<file path="src/rtl/pcm_mux_fifo.sv">
// pcm_mux_fifo: selects one of CHANNEL signed PCM streams, decimates it and
// queues the kept samples in a first-word-fall-through FIFO of 2^PCMAW words.
// Optional gain stage (signed multiply, arithmetic shift, truncation) is
// built when the macro PCM_MUX_FIFO_GAIN_EN is defined.
module pcm_mux_fifo #(
    parameter int CHANNEL = 2,
    parameter int PCMAW   = 1
) (
    input  logic                  pcm_clk,
    input  logic                  rst_n,
    input  logic [CHANNEL-1:0]    pcm_in_valid,
    output logic [CHANNEL-1:0]    pcm_in_ready,
    input  logic [16*CHANNEL-1:0] pcm_in,
    output logic                  pcm_out_valid,
    input  logic                  pcm_out_ready,
    output logic [15:0]           pcm_out,
    input  logic [7:0]            pcm_channel_choose,
    input  logic [7:0]            pcm_capture_sep,
`ifdef PCM_MUX_FIFO_GAIN_EN
    input  logic signed [15:0]    gain,
    input  logic [3:0]            gain_shift,
`endif
    output logic [PCMAW:0]        pcm_available
);

    localparam int               DEPTH   = 1 << PCMAW;
    localparam logic [PCMAW+1:0] DEPTH_W = (PCMAW+2)'(DEPTH);
    localparam logic [PCMAW:0]   PTR_ONE = (PCMAW+1)'(1);
    localparam logic [7:0]       CH_N    = 8'(CHANNEL);

    logic signed [15:0] mem [DEPTH];
    logic [PCMAW:0]     wr_ptr;
    logic [PCMAW:0]     rd_ptr;
    logic [PCMAW:0]     occupancy;
    logic [PCMAW+1:0]   demand;
    logic [7:0]         cnt;
    logic [7:0]         choose_q;
    logic               sel_ok;
    logic               sel_valid;
    logic signed [15:0] sel_data;
    logic               sel_ready;
    logic               accept;
    logic               capture;
    logic [1:0]         in_flight;
    logic               full;
    logic               empty;
    logic               pop;
    logic               wr_en;
    logic signed [15:0] wr_data;

    assign occupancy     = wr_ptr - rd_ptr;
    assign full          = (wr_ptr[PCMAW] != rd_ptr[PCMAW]) &&
                           (wr_ptr[PCMAW-1:0] == rd_ptr[PCMAW-1:0]);
    assign empty         = (wr_ptr == rd_ptr);
    assign pcm_out_valid = !empty;
    assign pcm_out       = pcm_out_valid ? mem[rd_ptr[PCMAW-1:0]] : 16'h0000;
    assign pop           = pcm_out_valid && pcm_out_ready;
    assign pcm_available = occupancy;

    // Samples already on their way into the FIFO must reserve a slot too.
    assign sel_ok    = (pcm_channel_choose < CH_N);
    assign demand    = {1'b0, occupancy} + {{PCMAW{1'b0}}, in_flight};
    assign sel_ready = (cnt != 8'd0) || (demand < DEPTH_W);
    assign accept    = sel_ok && sel_valid && sel_ready;
    assign capture   = accept && (cnt == 8'd0);

    // Channel mux and per-channel ready; non-selected channels always drain.
    always_comb begin
        sel_valid    = 1'b0;
        sel_data     = '0;
        pcm_in_ready = '1;
        for (int k = 0; k < CHANNEL; k++) begin
            if (pcm_channel_choose == 8'(k)) begin
                sel_valid       = pcm_in_valid[k];
                sel_data        = pcm_in[16*k +: 16];
                pcm_in_ready[k] = sel_ok ? sel_ready : 1'b1;
            end
        end
    end

`ifdef PCM_MUX_FIFO_GAIN_EN
    logic signed [15:0] data_p0;
    logic               vld_p0;
    logic signed [31:0] prod_p1;
    logic               vld_p1;

    // Arithmetic right shift of the product, low 16 bits kept (wraps on overflow).
    function automatic logic signed [15:0] scale(input logic signed [31:0] prod,
                                                 input logic [3:0]         sh);
        logic signed [31:0] shifted;
        shifted = prod >>> sh;
        return shifted[15:0];
    endfunction

    // Gain pipeline valid flags; cleared by reset so in-flight samples are dropped.
    always_ff @(posedge pcm_clk or negedge rst_n) begin
        if (!rst_n) begin
            vld_p0 <= 1'b0;
            vld_p1 <= 1'b0;
        end else begin
            vld_p0 <= capture;
            vld_p1 <= vld_p0;
        end
    end

    // Stage p0: captured sample; stage p1: full-precision signed product.
    always_ff @(posedge pcm_clk) begin
        if (capture) begin
            data_p0 <= sel_data;
        end
        prod_p1 <= 32'(data_p0) * 32'(gain);
    end

    assign in_flight = {1'b0, vld_p0} + {1'b0, vld_p1};
    assign wr_en     = vld_p1;
    assign wr_data   = scale(prod_p1, gain_shift);
`else
    assign in_flight = 2'd0;
    assign wr_en     = capture;
    assign wr_data   = sel_data;
`endif

    // Pointers, decimation counter and selection tracking.
    always_ff @(posedge pcm_clk or negedge rst_n) begin
        if (!rst_n) begin
            wr_ptr   <= '0;
            rd_ptr   <= '0;
            cnt      <= 8'd0;
            choose_q <= 8'd0;
        end else begin
            choose_q <= pcm_channel_choose;
            if (wr_en && !full) begin
                wr_ptr <= wr_ptr + PTR_ONE;
            end
            if (pop) begin
                rd_ptr <= rd_ptr + PTR_ONE;
            end
            if (pcm_channel_choose != choose_q) begin
                cnt <= 8'd0;
            end else if (accept) begin
                cnt <= (cnt >= pcm_capture_sep) ? 8'd0 : cnt + 8'd1;
            end
        end
    end

    // FIFO storage write port; contents are deliberately not reset.
    always_ff @(posedge pcm_clk) begin
        if (wr_en && !full) begin
            mem[wr_ptr[PCMAW-1:0]] <= wr_data;
        end
    end

endmodule

</file>
<file path="config.mk">
export PLATFORM = ihp-sg13g2
export DESIGN_NAME = pcm_mux_fifo
export DESIGN_NICKNAME = d
export VERILOG_FILES = /design/src/rtl/pcm_mux_fifo.sv
export SDC_FILE = /design/constraint.sdc
export NUM_CORES = 1
export LEC_CHECK = 0
export BUFFER_PORTS_ARGS = -buffer_cell sg13g2_buf_2
export CAP_MARGIN = 20
export CORE_MARGIN = 35
export CORE_UTILIZATION = 55
export CTS_CLUSTER_DIAMETER = 40
export DETAILED_ROUTE_END_ITERATION = 16
export PLACE_DENSITY = 0.8
export SETUP_SLACK_MARGIN = 0.15
export SLEW_MARGIN = 20
export SYNTH_ARGS = -nofsm -noshare
export SYNTH_HDL_FRONTEND = slang
export SYNTH_SLANG_ARGS = --single-unit
</file>
<file path="constraint.sdc">
create_clock -name pcm_clk -period 1.7 [get_ports pcm_clk]
set_input_delay 0.34 -clock pcm_clk [delete_from_list [all_inputs] [get_ports pcm_clk]]
set_output_delay 0.34 -clock pcm_clk [all_outputs]
set_load 0.005 [all_outputs]
</file>
Word-level counts from Yosys, hierarchy flattened
Memory sizes are Yosys's and may differ from the RTL's.
Index checks and enable logic that the tools add are counted.
{ "op_classes": {"order_cmp": 3, "eq_ne": 5, "n_reduce_logical": 13, "add_sub_neg": 4, "n_mux": 13} }
{ "ops": {"columns": ["operator", "n"], "rows": [
  ["16-bit two-way mux", 3],
  ["8-bit two-way mux", 3],
  ["8-bit zero test", 2],
  ["8-bit by 1-bit adder with 8-bit output (second input constant)", 1],
  ["8-bit by 1-bit equality test with 1-bit output (second input constant)", 1],
  ["8-bit greater-or-equal comparator", 1],
  ["8-bit by 2-bit less-than comparator with 1-bit output (second input constant)", 1],
  ["8-bit inequality test", 1],
  ["8-bit nonzero test", 1],
  ["1-bit two-way mux", 7],
  ["1-bit logical AND", 6],
  ["2-bit by 1-bit adder with 2-bit output (second input constant)", 2],
  ["2-bit equality test", 1],
  ["1-bit zero test", 2],
  ["2-bit less-than comparator (second input constant)", 1],
  ["2-bit nonzero test", 1],
  ["2-bit subtractor", 1],
  ["1-bit equality test", 1],
  ["1-bit logical OR", 1],
  ["1-bit inequality test", 1]
]} }
{ "word_totals": {"word_cells": 43, "memories": 1, "input_bits": 53, "out_inout_bits": 21, "register_bits": 20, "ram_bits": 32} }
{ "mem_list": {"columns": ["name", "depth", "word_bits", "rd", "rd_ports_with_merged_regs", "write_ports", "line_no", "rtl"], "rows": [
  ["mem", 2, 16, 1, 0, 1, "31", "logic signed [15:0] mem [DEPTH];"]
]} }

Logic depth before layout (Yosys ltp)
Gate-level depths: netlist (run 1).
{ "depth": {"ltp_word": 9, "ltp_mapped": 9, "ltp_nobuf": 6} }

Worst setup path after synthesis (run 1)
OpenSTA, ideal clock, no wires.
{ "synth_timing": {"path_type": "input to register", "from": "in pcm_channel_choose[6]", "to": "reg cnt[5]", "setup_ns": 0.129, "path_stages": 7, "arrival_ns": 1.173, "path_buffers": 1, "slack_ns": 0.398, "required_time_ns": 1.571, "path_cell_list": "nor4_2 > nand3_1 > a21o_1 > buf_8 > or3_1 > a21o_1 > a21oi_1"} }
{ "synth_via": {"elab_chain_cells": 6, "word_cells_on_any_way": 10, "cone_classes": "1 x order compare; 2 x eq/ne; 3 x mux; 4 x reduce/logical"} }
{ "synth_lines": {"columns": ["element", "line_no", "rtl"], "rows": [
  ["start, declared", "17", "input logic [7:0] pcm_channel_choose,"],
  ["branches (longest 6 deep; another with 8-bit by 2-bit less-than comparator with 1-bit output)", null, null],
  ["end signal, assigned", "141", "cnt <= (cnt >= pcm_capture_sep) ? 8'd0 : cnt + 8'd1;"],
  ["end, declared", "36", "logic [7:0] cnt;"]
]} }
Several ways; the timed one is not identified.
A chain may end at the register's enable or synchronous reset.

Final worst setup path (run 1)
{ "layout_timing": {"from": "reg cnt[1]", "to": "out pcm_in_ready[0]"} }
{ "layout_via": {"elab_chain_cells": 4} }
{ "layout_lines": {"columns": ["element", "line_no", "rtl"], "rows": [
  ["8-bit nonzero test", "63", "assign sel_ready = (cnt != 8'd0) || (demand < DEPTH_W);"],
  ["1-bit logical OR", "63", null],
  ["1-bit two-way mux", "76", "pcm_in_ready[k] = sel_ok ? sel_ready : 1'b1;"],
  ["1-bit two-way mux", "73", "if (pcm_channel_choose == 8'(k)) begin"],
  ["end, declared", "12", "output logic [CHANNEL-1:0] pcm_in_ready,"]
]} }
Every way passes these cells.

==> results of run 1 <==
layout by cell type, fill, tap and decap left out, types with 4 or more instances in the layout:
| cell | count |
|---|---|
| a21o_1 | 8 |
| xnor2_1 | 4 |
| nand2b_1 | 9 |
| mux2_1 | 17 |
| a21oi_1 | 23 |
| buf_2 | 76 |
| buf_1 | 30 |
| buf_4 | 9 |
| o21ai_1 | 37 |
| nand2_1 | 64 |
| xor2_1 | 12 |
| nor2b_1 | 18 |
| tiehi | 32 |
| dfrbpq_1 | 50 |
| nand3_1 | 5 |
| nor2_1 | 18 |
| inv_1 | 11 |
repair_timing:
action,CTS,global route
endpoints found under the setup margin,10,25
cloned,0,0
pin swaps,1,4
setup buffers,2,2
gates resized for setup,3,5
endpoints found under the hold margin,0,0
power by group through the flow:
| stage | logic [mW] | clock network, mW | registers [mW] |
|---|---|---|---|
| final | 0.445 | 0.457 | 1.72 |
| after global placement | 0.392 | 0 | 1.74 |
| after global routing | 0.493 | 0.519 | 1.72 |
| after floorplan | 0.248 | 0 | 1.73 |
| after detailed placement | 0.402 | 0 | 1.75 |
| after CTS | 0.429 | 0.475 | 1.72 |
routing by layer:
metal   global-route usage  vias up  part of all wire
Metal1                   -     1347                 -
Metal2               0.133     1039              0.52
Metal3              0.0874       34              0.46
Metal4                   0        0             0.015
Metal5                   0        -                 0
registers in the layout, indices dropped and copies added (netlist names):
name and flops:
wr_ptr 2, cnt 8, choose_q 8, rd_ptr 2, mem 32
per-stage QoR:
stage | util | area [sq um]
floorplan | - | 5430
global placement | 0.665 | 6090
detailed placement | 0.665 | 6090
CTS | 0.686 | 6280
global route | 0.689 | 6310
finish | 0.689 | 6310
worst register-to-register path, delay by kind of cell (launching register included):
kind / cells / stage delay [ns]
XOR/XNOR: 2 / 0.34
flip-flops: 1 / 0.20
AO/OA/AOI/OAI: 1 / 0.12
AND/OR/NAND/NOR: 2 / 0.33
buffers and inverters: 2 / 0.30
path summary, 6_finish.rpt:
| path | cells after the start | from | slack, ns | endpoint |
|---|---|---|---|---|
| max reg2reg | 7 | wr_ptr[1]$_DFFE_PN0P_ | 0.28 | mem[1][10]$_DFFE_PP_ |
| min reg2reg | 2 | mem[0][5]$_DFFE_PP_ | 0.28 | mem[0][5]$_DFFE_PP_ |
| min | 1 | pcm_channel_choose[1] | 0.21 | choose_q[1]$_DFF_PN0_ |
| max in group asynchronous | 2 | rst_n | 1.07 | choose_q[0]$_DFF_PN0_ |
| max | 5 | cnt[1]$_DFFE_PN0P_ | 0.24 | pcm_in_ready[0] |
| min in group asynchronous | 1 | rst_n | 0.33 | cnt[4]$_DFFE_PN0P_ |
kinds of logic (layout without fill, tap and decap cells):
logic type,Yosys count,count (layout),share of synthesized area
AOI/OAI and AO/OA,73,73,0.137
xor gates and xnor gates,16,16,0.0446
buffers and inverters,25,126,0.0491
DFF,52,52,0.489
muxes,17,17,0.0592
other,1,32,0.00139
and+or+nand+nor,136,136,0.219
final cells by class:
| class | count | area, sq um |
|---|---|---|
| tie | 32 | 232 |
| clock inverter | 4 | 21.8 |
| inverter | 7 | 38.1 |
| multi-input combinational | 242 | 2430 |
| clock buffer | 9 | 131 |
| timing repair buffer | 106 | 907 |
| fill | 491 | 2850 |
| sequential | 52 | 2550 |
==> reports/metrics.csv, run 1 <==
metric,value,unit
status,"finished, final reports clean",
synthesized area,5210,sq um
routability cong.,0.534,
hold crit path type,input port to register,
clock share of power,0.174,
Initial DRC Count,135,
Setup crit end kind,output pin,
layout cell share with drive strength beyond 1,0.210,
CP Max Fanout,8,
share of the synthesized area in the top cell type,0.489,
tap cells,0,
wire length on Metal4,174,um
Die Wd,167,um
cts hold-fix bufs,0,
CP Data Required Time,1.36,ns
slowest CP cell,dfrbpq_1,
max-fanout violation count,0,
shortest period the worst path allows,1.46,ns
TritonCTS clock tree,done,
Pwr Total,2.63,mW
gr ovfl total,0,
Crit path arrival time,1.12,ns
crit-path cells,"nor4_2, and2_1, and3_1, nand2b_1, buf_2",
VDD IR max,4440,uV
PnR worst setup slack,0.242,ns
DR vias/cell,5.35,
Internal Power,2.08,mW
ANT nets after route,0,
Leakage,203,nW
Synth Register Bits,52,
final hold viol count,0,
Slew Limit Fails,0,
post-synth cell types,31,
DP Worst Slack,0.0572,ns
first-pass GRT wire length,17200,um
Core ar.,9160,sq um
Post-synth top cells,"64 x nand2_1, 52 x dfrbpq_1, 37 x o21ai_1",
num rows,25,
switch share,0.206,
Ys Warns,1,
CTS clock-pin slew for the worst setup and hold paths,0.05,ns
H-tree lvl count,3,
Top Ports,74,
Vias,2420,
sequential share of the synthesized area,0.489,
Die Ht,167,um
measured slew at the worst slew-check pin,0.381,ns
area grow syn2layout,21.1,%
Clock Latency Late Sink,0.23,ns
# diodes,0,
critical path type,register to output pin,
PD cells,416,nW/um^2
final setup violation count,0,
Final TNS setup,0,ns
DRT Metal2 WL,5910,um
DIE AREA,28000,sq um
cells after synthesis,320,
Clock Skews,0.00325,ns
slew margin rel.,0.848,
average wire per standard cell,24.9,um
vias in the first global route,2564,
cell with the most instances after synthesis,nand2_1,
Flop pwr share,0.656,
Nets,503,
cts bufs inserted,9,
largest net degree at the start of global routing,9,
part of the cycle the worst path needs,0.858,
final WL,11300,um
Metal3 WL,5180,um
mean post-synth cell area,16.3,sq um
DRC violations left,0,
CP startpoint kind,register,
Max Cap Violations,0,
Net Sw Power,0.541,mW
Final Non-Filler Cells,452,
Worst Path Buf+Inv,1,
drt first pass iters,4,
HPWL Detailed,9390,um
ys flop type,dfrbpq_1,
Buffers on Ports,73,
largest cells by area after synthesis,"dfrbpq_1 49%, nand2_1 8.9%, o21ai_1 6.4%, mux2_1 5.9%, a21oi_1 4.0%",
RSZ-0062 raised after global routing,true,
cell family with most CP delay,simple AND/OR/NAND/NOR gates,
fmax,686,MHz
CTS root buf,buf_4,
Fin Hold WS,0.213,ns
Initial Utilization,0.568,
initial antenna violation count,0,
biggest area consumer among synthesized cells,dfrbpq_1,
GRT Total Usage,0.0541,
Sinks on Clock Net,52,
Clock Tree Buf Depth,2,
Worst path max stage delay,0.25,ns
DP Cell Count,435,
Gate power share,0.170,
Note: power is estimated with default switching activity, not from simulation.
==> run 2, diff against run 1 <==
MAX_ROUTING_LAYER = Metal4   (was unset)
PLACE_DENSITY = unset   (was 0.8)
PLACE_DENSITY_LB_ADDON = 0.05   (was unset)
==> run 2 against run 1 <==
Via count is 0.66% lower. Setup slack worse by 0.0056 ns. Die area stayed put. Clock power hardly changed. Count of clock-buffer cells in the layout stayed put. Non-clock buffer count is 2 lower. Sequential power hardly changed. Power is 1.1% lower. Combinational power is 6.1% lower. Sequential share of layout area hardly changed. Clock skew is 0.00066 ns higher. Largest power group unchanged.
==> reports/metrics.csv, run 2 (synthesis results as in run 1) <==
metric,value,unit
status,"finished, final reports clean",
initial antenna violation count,0,
first-pass GRT wire length,16100,um
drt first pass iters,4,
vias in the first global route,2483,
shortest period the worst path allows,1.46,ns
Fillers,472,
ANT nets after route,0,
DIE AREA,28000,sq um
RSZ-0062 raised after global routing,true,
max-fanout violation count,0,
Crit path arrival time,1.12,ns
Clock Tree Buf Depth,2,
Vias,2404,
final hold viol count,0,
part of the cycle the worst path needs,0.861,
critical path type,register to output pin,
crit path to,pcm_in_ready[1],
H-tree lvl count,3,
GRT Total Usage,0.0707,
Setup crit end kind,output pin,
Worst R2R Path Depth,8,
PD cells,412,nW/um^2
Worst R2R End,mem[1][11]$_DFFE_PP_,
# diodes,0,
VDD IR max,6250,uV
hold crit path type,input port to register,
Metal3 WL,4900,um
Die Ht,167,um
HPWL Detailed,8830,um
gr ovfl total,0,
fmax,683,MHz
layout cell share with drive strength beyond 1,0.209,
Die Wd,167,um
Slew Limit Fails,0,
Nets,501,
Buffers on Ports,73,
CTS root buf,buf_4,
Initial DRC Count,98,
cts bufs inserted,9,
TritonCTS clock tree,done,
average wire per standard cell,23.7,um
num rows,25,
final WL,10700,um
Pwr Total,2.60,mW
routability cong.,0.679,
CTS clock-pin slew for the worst setup and hold paths,0.05,ns
r2r startpoint,wr_ptr[1]$_DFFE_PN0P_,
Worst Setup SP,cnt[5]$_DFFE_PN0P_,
slew margin rel.,0.846,
CP Max Fanout,7,
Top Ports,74,
Initial Utilization,0.568,
most frequent cells in the layout,"74 x buf_2, 64 x nand2_1, 51 x dfrbpq_1",
number of flip-flops in the largest register,32,
Leakage,209,nW
CP startpoint kind,register,
tap cells,0,
Clock Skews,0.00391,ns
area grow syn2layout,20.9,%
"leading cell type in the layout, fill and taps excluded",buf_2,
wire length on Metal4,155,um
Clock Latency Late Sink,0.23,ns
CP Data Required Time,1.36,ns
Sinks on Clock Net,52,
DRC violations left,0,
Core ar.,9160,sq um
largest net degree at the start of global routing,9,
reg2reg setup slack,0.30,ns
final setup violation count,0,
Final TNS setup,0,ns
DR vias/cell,5.34,
measured slew at the worst slew-check pin,0.386,ns
Max Cap Violations,0,
DRT Metal2 WL,5610,um
run 2: cell types whose count changed in the layout (fill, tap and decap cells not counted), sizes merged:
cell  previous run  this run
buf            115       113
run 2: worst min path at each step:
stage                           from               endpoint  slack [ns]  depth (start not counted)
3_3_place_gp    mem[0][15]$_DFFE_PP_   mem[0][15]$_DFFE_PP_        0.27                          2
5_1_grt        pcm_channel_choose[4]  choose_q[4]$_DFF_PN0_        0.18                          1
4_1_cts        pcm_channel_choose[4]  choose_q[4]$_DFF_PN0_        0.20                          1
3_5_place_dp    mem[0][14]$_DFFE_PP_   mem[0][14]$_DFFE_PP_        0.27                          2
6_report       pcm_channel_choose[4]  choose_q[4]$_DFF_PN0_        0.21                          1
2_1_floorplan    mem[0][0]$_DFFE_PP_    mem[0][0]$_DFFE_PP_        0.26                          2
run 2: layout make-up:
cell class              count  area, sq um  area share
multi-input cells         242         2430       0.386
flip-flops and latches     52         2550       0.405
repair buffers            104          896       0.142
clock buffers               9          131      0.0207
clock inverters             4         21.8     0.00346
inverters                   7         38.1     0.00605
tie cells                  32          232      0.0369
run 2: per-stage QoR:
stage	hold WS, ns	setup slack [ns]	utilization	cell area [sq um]	instances
after global routing	0.183	0.143	0.687	6300	450
after floorplan	0.260	0.398	-	5430	351
after detailed placement	0.274	0.106	0.662	6070	432
final	0.211	0.237	0.687	6300	450
after CTS	0.198	0.162	0.681	6240	446
after global placement	0.270	0.161	0.662	6070	432
run 2: routing by layer:
metal,share of wire,track usage,up-vias
Metal1,-,-,1342
Metal3,0.46,0.0838,26
Metal2,0.53,0.125,1036
Metal4,0.015,0,0
Metal5,0,-,-
run 2: timing repair:
| action | CTS | global route |
|---|---|---|
| resized for setup | 2 | 4 |
| setup buffers | 1 | 4 |
| pin swaps | 1 | 4 |
| endpoints found under the setup margin | 15 | 41 |
| hold buffers | 0 | 0 |
run 2: critical path: stages, from the launching register on:
cell      delay, ns
dfrbpq_1       0.24
nor4_2         0.19
and2_2         0.16
and3_1         0.14
nand2_1        0.06
buf_2          0.09
run 2: where the power goes:
part	total (mW)	internal [mW]	switching, mW
Clock	0.458	0.202	0.256
Combinational	0.418	0.170	0.248
Sequential	1.72	1.70	0.0236
Total	2.60	2.07	0.528
==> run 3, diff against run 2 <==
ABC_AREA = 1   (was unset)
CORE_UTILIZATION = 54   (was 55)
==> run 3 against run 2 <==
Setup slack improved by 0.026 ns. Count of clock-buffer cells in the layout unchanged. First-iteration DRC count increased by 15%. Flip-flop and latch count unchanged. Synthesized area decreased by 5.3%. Global-route usage increased by 0.68 points. Critical path depth increased by 3. Critical endpoint is now pcm_out[13]. Highest routed layer unchanged.
==> reports/metrics.csv, run 3 <==
metric,value,unit
status,"finished, final reports clean",
r2r startpoint,cnt[1]$_DFFE_PN0P_,
# diodes,0,
routability cong.,0.680,
critical path type,register to output pin,
Leakage,185,nW
fin area,6040,sq um
Buffers on Ports,73,
part of the cycle the worst path needs,0.846,
Post-synth top cells,"83 x nand2_1, 52 x dfrbpq_1, 31 x nor2_1",
area grow syn2layout,22.4,%
GRT Total Usage,0.0775,
Clock Skews,0.00468,ns
TritonCTS clock tree,done,
Flop pwr share,0.667,
cts bufs inserted,9,
number of flip-flops in the largest register,32,
ANT nets after route,0,
CP Max Fanout,8,
wire length on Metal4,204,um
Final TNS setup,0,ns
layout cell share with drive strength beyond 1,0.257,
mean post-synth cell area,15.6,sq um
PD cells,432,nW/um^2
reg2reg setup slack,0.35,ns
RSZ-0062 raised after global routing,false,
final WL,11300,um
measured slew at the worst slew-check pin,0.227,ns
ys flop type,dfrbpq_1,
Internal Power,2.07,mW
Sinks on Clock Net,52,
first-pass GRT wire length,16800,um
Slew Limit Fails,0,
Initial DRC Count,113,
Net Sw Power,0.540,mW
CTS clock-pin slew for the worst setup and hold paths,0.05,ns
Nets,499,
Clock Latency Late Sink,0.23,ns
cts hold-fix bufs,0,
Worst Setup SP,wr_ptr[0]$_DFFE_PN0P_,
CTS root buf,buf_4,
HPWL Detailed,9370,um
Initial Utilization,0.569,
fmax,696,MHz
max-fanout violation count,0,
initial antenna violation count,0,
Die Wd,166,um
CP startpoint kind,register,
shortest period the worst path allows,1.44,ns
most frequent cells in the layout,"82 x nand2_1, 75 x buf_2, 51 x dfrbpq_1",
Core ar.,8670,sq um
crit path to,pcm_out[13],
"leading cell type in the layout, fill and taps excluded",nand2_1,
average wire per standard cell,25.3,um
Finished Core Util,0.697,
Worst R2R End,mem[0][15]$_DFFE_PP_,
CP Data Required Time,1.36,ns
Setup crit end kind,output pin,
PnR worst setup slack,0.262,ns
share of the synthesized area in the top cell type,0.516,
gr ovfl total,0,
cell with the most instances after synthesis,nand2_1,
num rows,24,
DRC violations left,0,
switch share,0.207,
tap cells,0,
Metal3 WL,5280,um
drt first pass iters,4,
post-synth cell types,28,
Ys Warns,1,
DRT Metal2 WL,5840,um
DR vias/cell,5.36,
hold crit path type,input port to register,
Synth Register Bits,52,
largest cells by area after synthesis,"dfrbpq_1 52%, nand2_1 12%, nor2_1 4.6%, a22oi_1 4.2%, a21oi_2 4.1%",
Vias,2403,
dpl cell area,5850,sq um
vias in the first global route,2507,
Fillers,474,
Die Ht,166,um
largest net degree at the start of global routing,9,
cells after synthesis,317,
Top Ports,74,
DIE AREA,27400,sq um
Crit path arrival time,1.10,ns
synthesized area,4930,sq um
Worst R2R Path Depth,11,
Gate power share,0.156,
VDD IR max,4810,uV
final hold viol count,0,
Pwr Total,2.61,mW
DP Worst Slack,0.158,ns
Clock Tree Buf Depth,2,
final setup violation count,0,
biggest area consumer among synthesized cells,dfrbpq_1,
Max Cap Violations,0,
H-tree lvl count,3,
sequential share of the synthesized area,0.516,
clock share of power,0.177,
slew margin rel.,0.909,
## run 3: cell types whose count changed after synthesis, sizes merged, moves of 12 or more
cell | before | now
o21ai | 37 | 17
mux2 | 17 | 0
nor2 | 19 | 34
nand2 | 65 | 84
inv | 7 | 20
nor2b | 18 | 4
a21oi | 24 | 36
a22oi | 1 | 19
## run 3: per-layer routing
layer   up-vias  GRT usage  part of all wire
Metal1     1309          -                 -
Metal3       46     0.0919              0.47
Metal4        0          0             0.018
Metal5        -          -                 0
Metal2     1048      0.137              0.52
## run 3: critical path, stage by stage, from the launching register on
cell	delay (ns)
dfrbpq_1	0.21
inv_1	0.09
nor2_1	0.05
nor2_1	0.12
nand2_2	0.09
inv_2	0.05
buf_4	0.12
a21oi_1	0.05
buf_2	0.09
## run 3: cells by family (layout without fill, tap and decap cells)
logic type,after synthesis,count (layout),share of synthesized area
and+or+nand+nor,142,142,0.225
AOI/OAI and AO/OA,73,73,0.157
DFF,52,52,0.516
buffers and inverters,35,135,0.0581
xor gates and xnor gates,14,14,0.0412
other,1,32,0.00147
## run 3: cell type report
| cell class | count | area (sq um) | share of cell area |
|---|---|---|---|
| flip-flops and latches | 52 | 2550 | 0.422 |
| multi-input cells | 229 | 2100 | 0.347 |
| repair buffers | 102 | 891 | 0.147 |
| tie cells | 32 | 232 | 0.0384 |
| clock buffers | 9 | 131 | 0.0216 |
| inverters | 20 | 120 | 0.0198 |
| clock inverters | 4 | 21.8 | 0.00360 |
## run 3: metrics by stage
| step | hold WS [ns] | cells |
|---|---|---|
| floorplan | 0.266 | 348 |
| global placement | 0.278 | 433 |
| detailed placement | 0.281 | 433 |
| CTS | 0.204 | 446 |
| global route | 0.189 | 448 |
| finish | 0.215 | 448 |
## run 3: worst min-delay path by stage
stage                                      from               endpoint  slack, ns  cells after the start
after floorplan           wr_ptr[1]$_DFFE_PN0P_  wr_ptr[1]$_DFFE_PN0P_       0.27                      1
final                     pcm_channel_choose[5]  choose_q[5]$_DFF_PN0_       0.21                      1
after CTS                 pcm_channel_choose[5]  choose_q[5]$_DFF_PN0_       0.20                      1
after detailed placement   mem[0][12]$_DFFE_PP_   mem[0][12]$_DFFE_PP_       0.28                      2
after global routing      pcm_channel_choose[1]  choose_q[1]$_DFF_PN0_       0.19                      1
after global placement     mem[0][13]$_DFFE_PP_   mem[0][13]$_DFFE_PP_       0.28                      2
## run 3: timing repair
| action | in CTS | in global routing |
|---|---|---|
| gates resized for setup | 5 | 3 |
| setup endpoints to repair | 15 | 20 |
| setup buffers | 0 | 2 |
| pin swaps | 0 | 3 |
| hold endpoints to repair | 0 | 0 |
## run 3: power groups by stage
stage               clock, mW  sequential [mW]  combinational [mW]
floorplan                   0             1.74               0.209
global placement            0             1.76               0.384
detailed placement          0             1.76               0.389
CTS                     0.475             1.74               0.404
global route            0.517             1.74               0.452
finish                  0.461             1.74               0.407
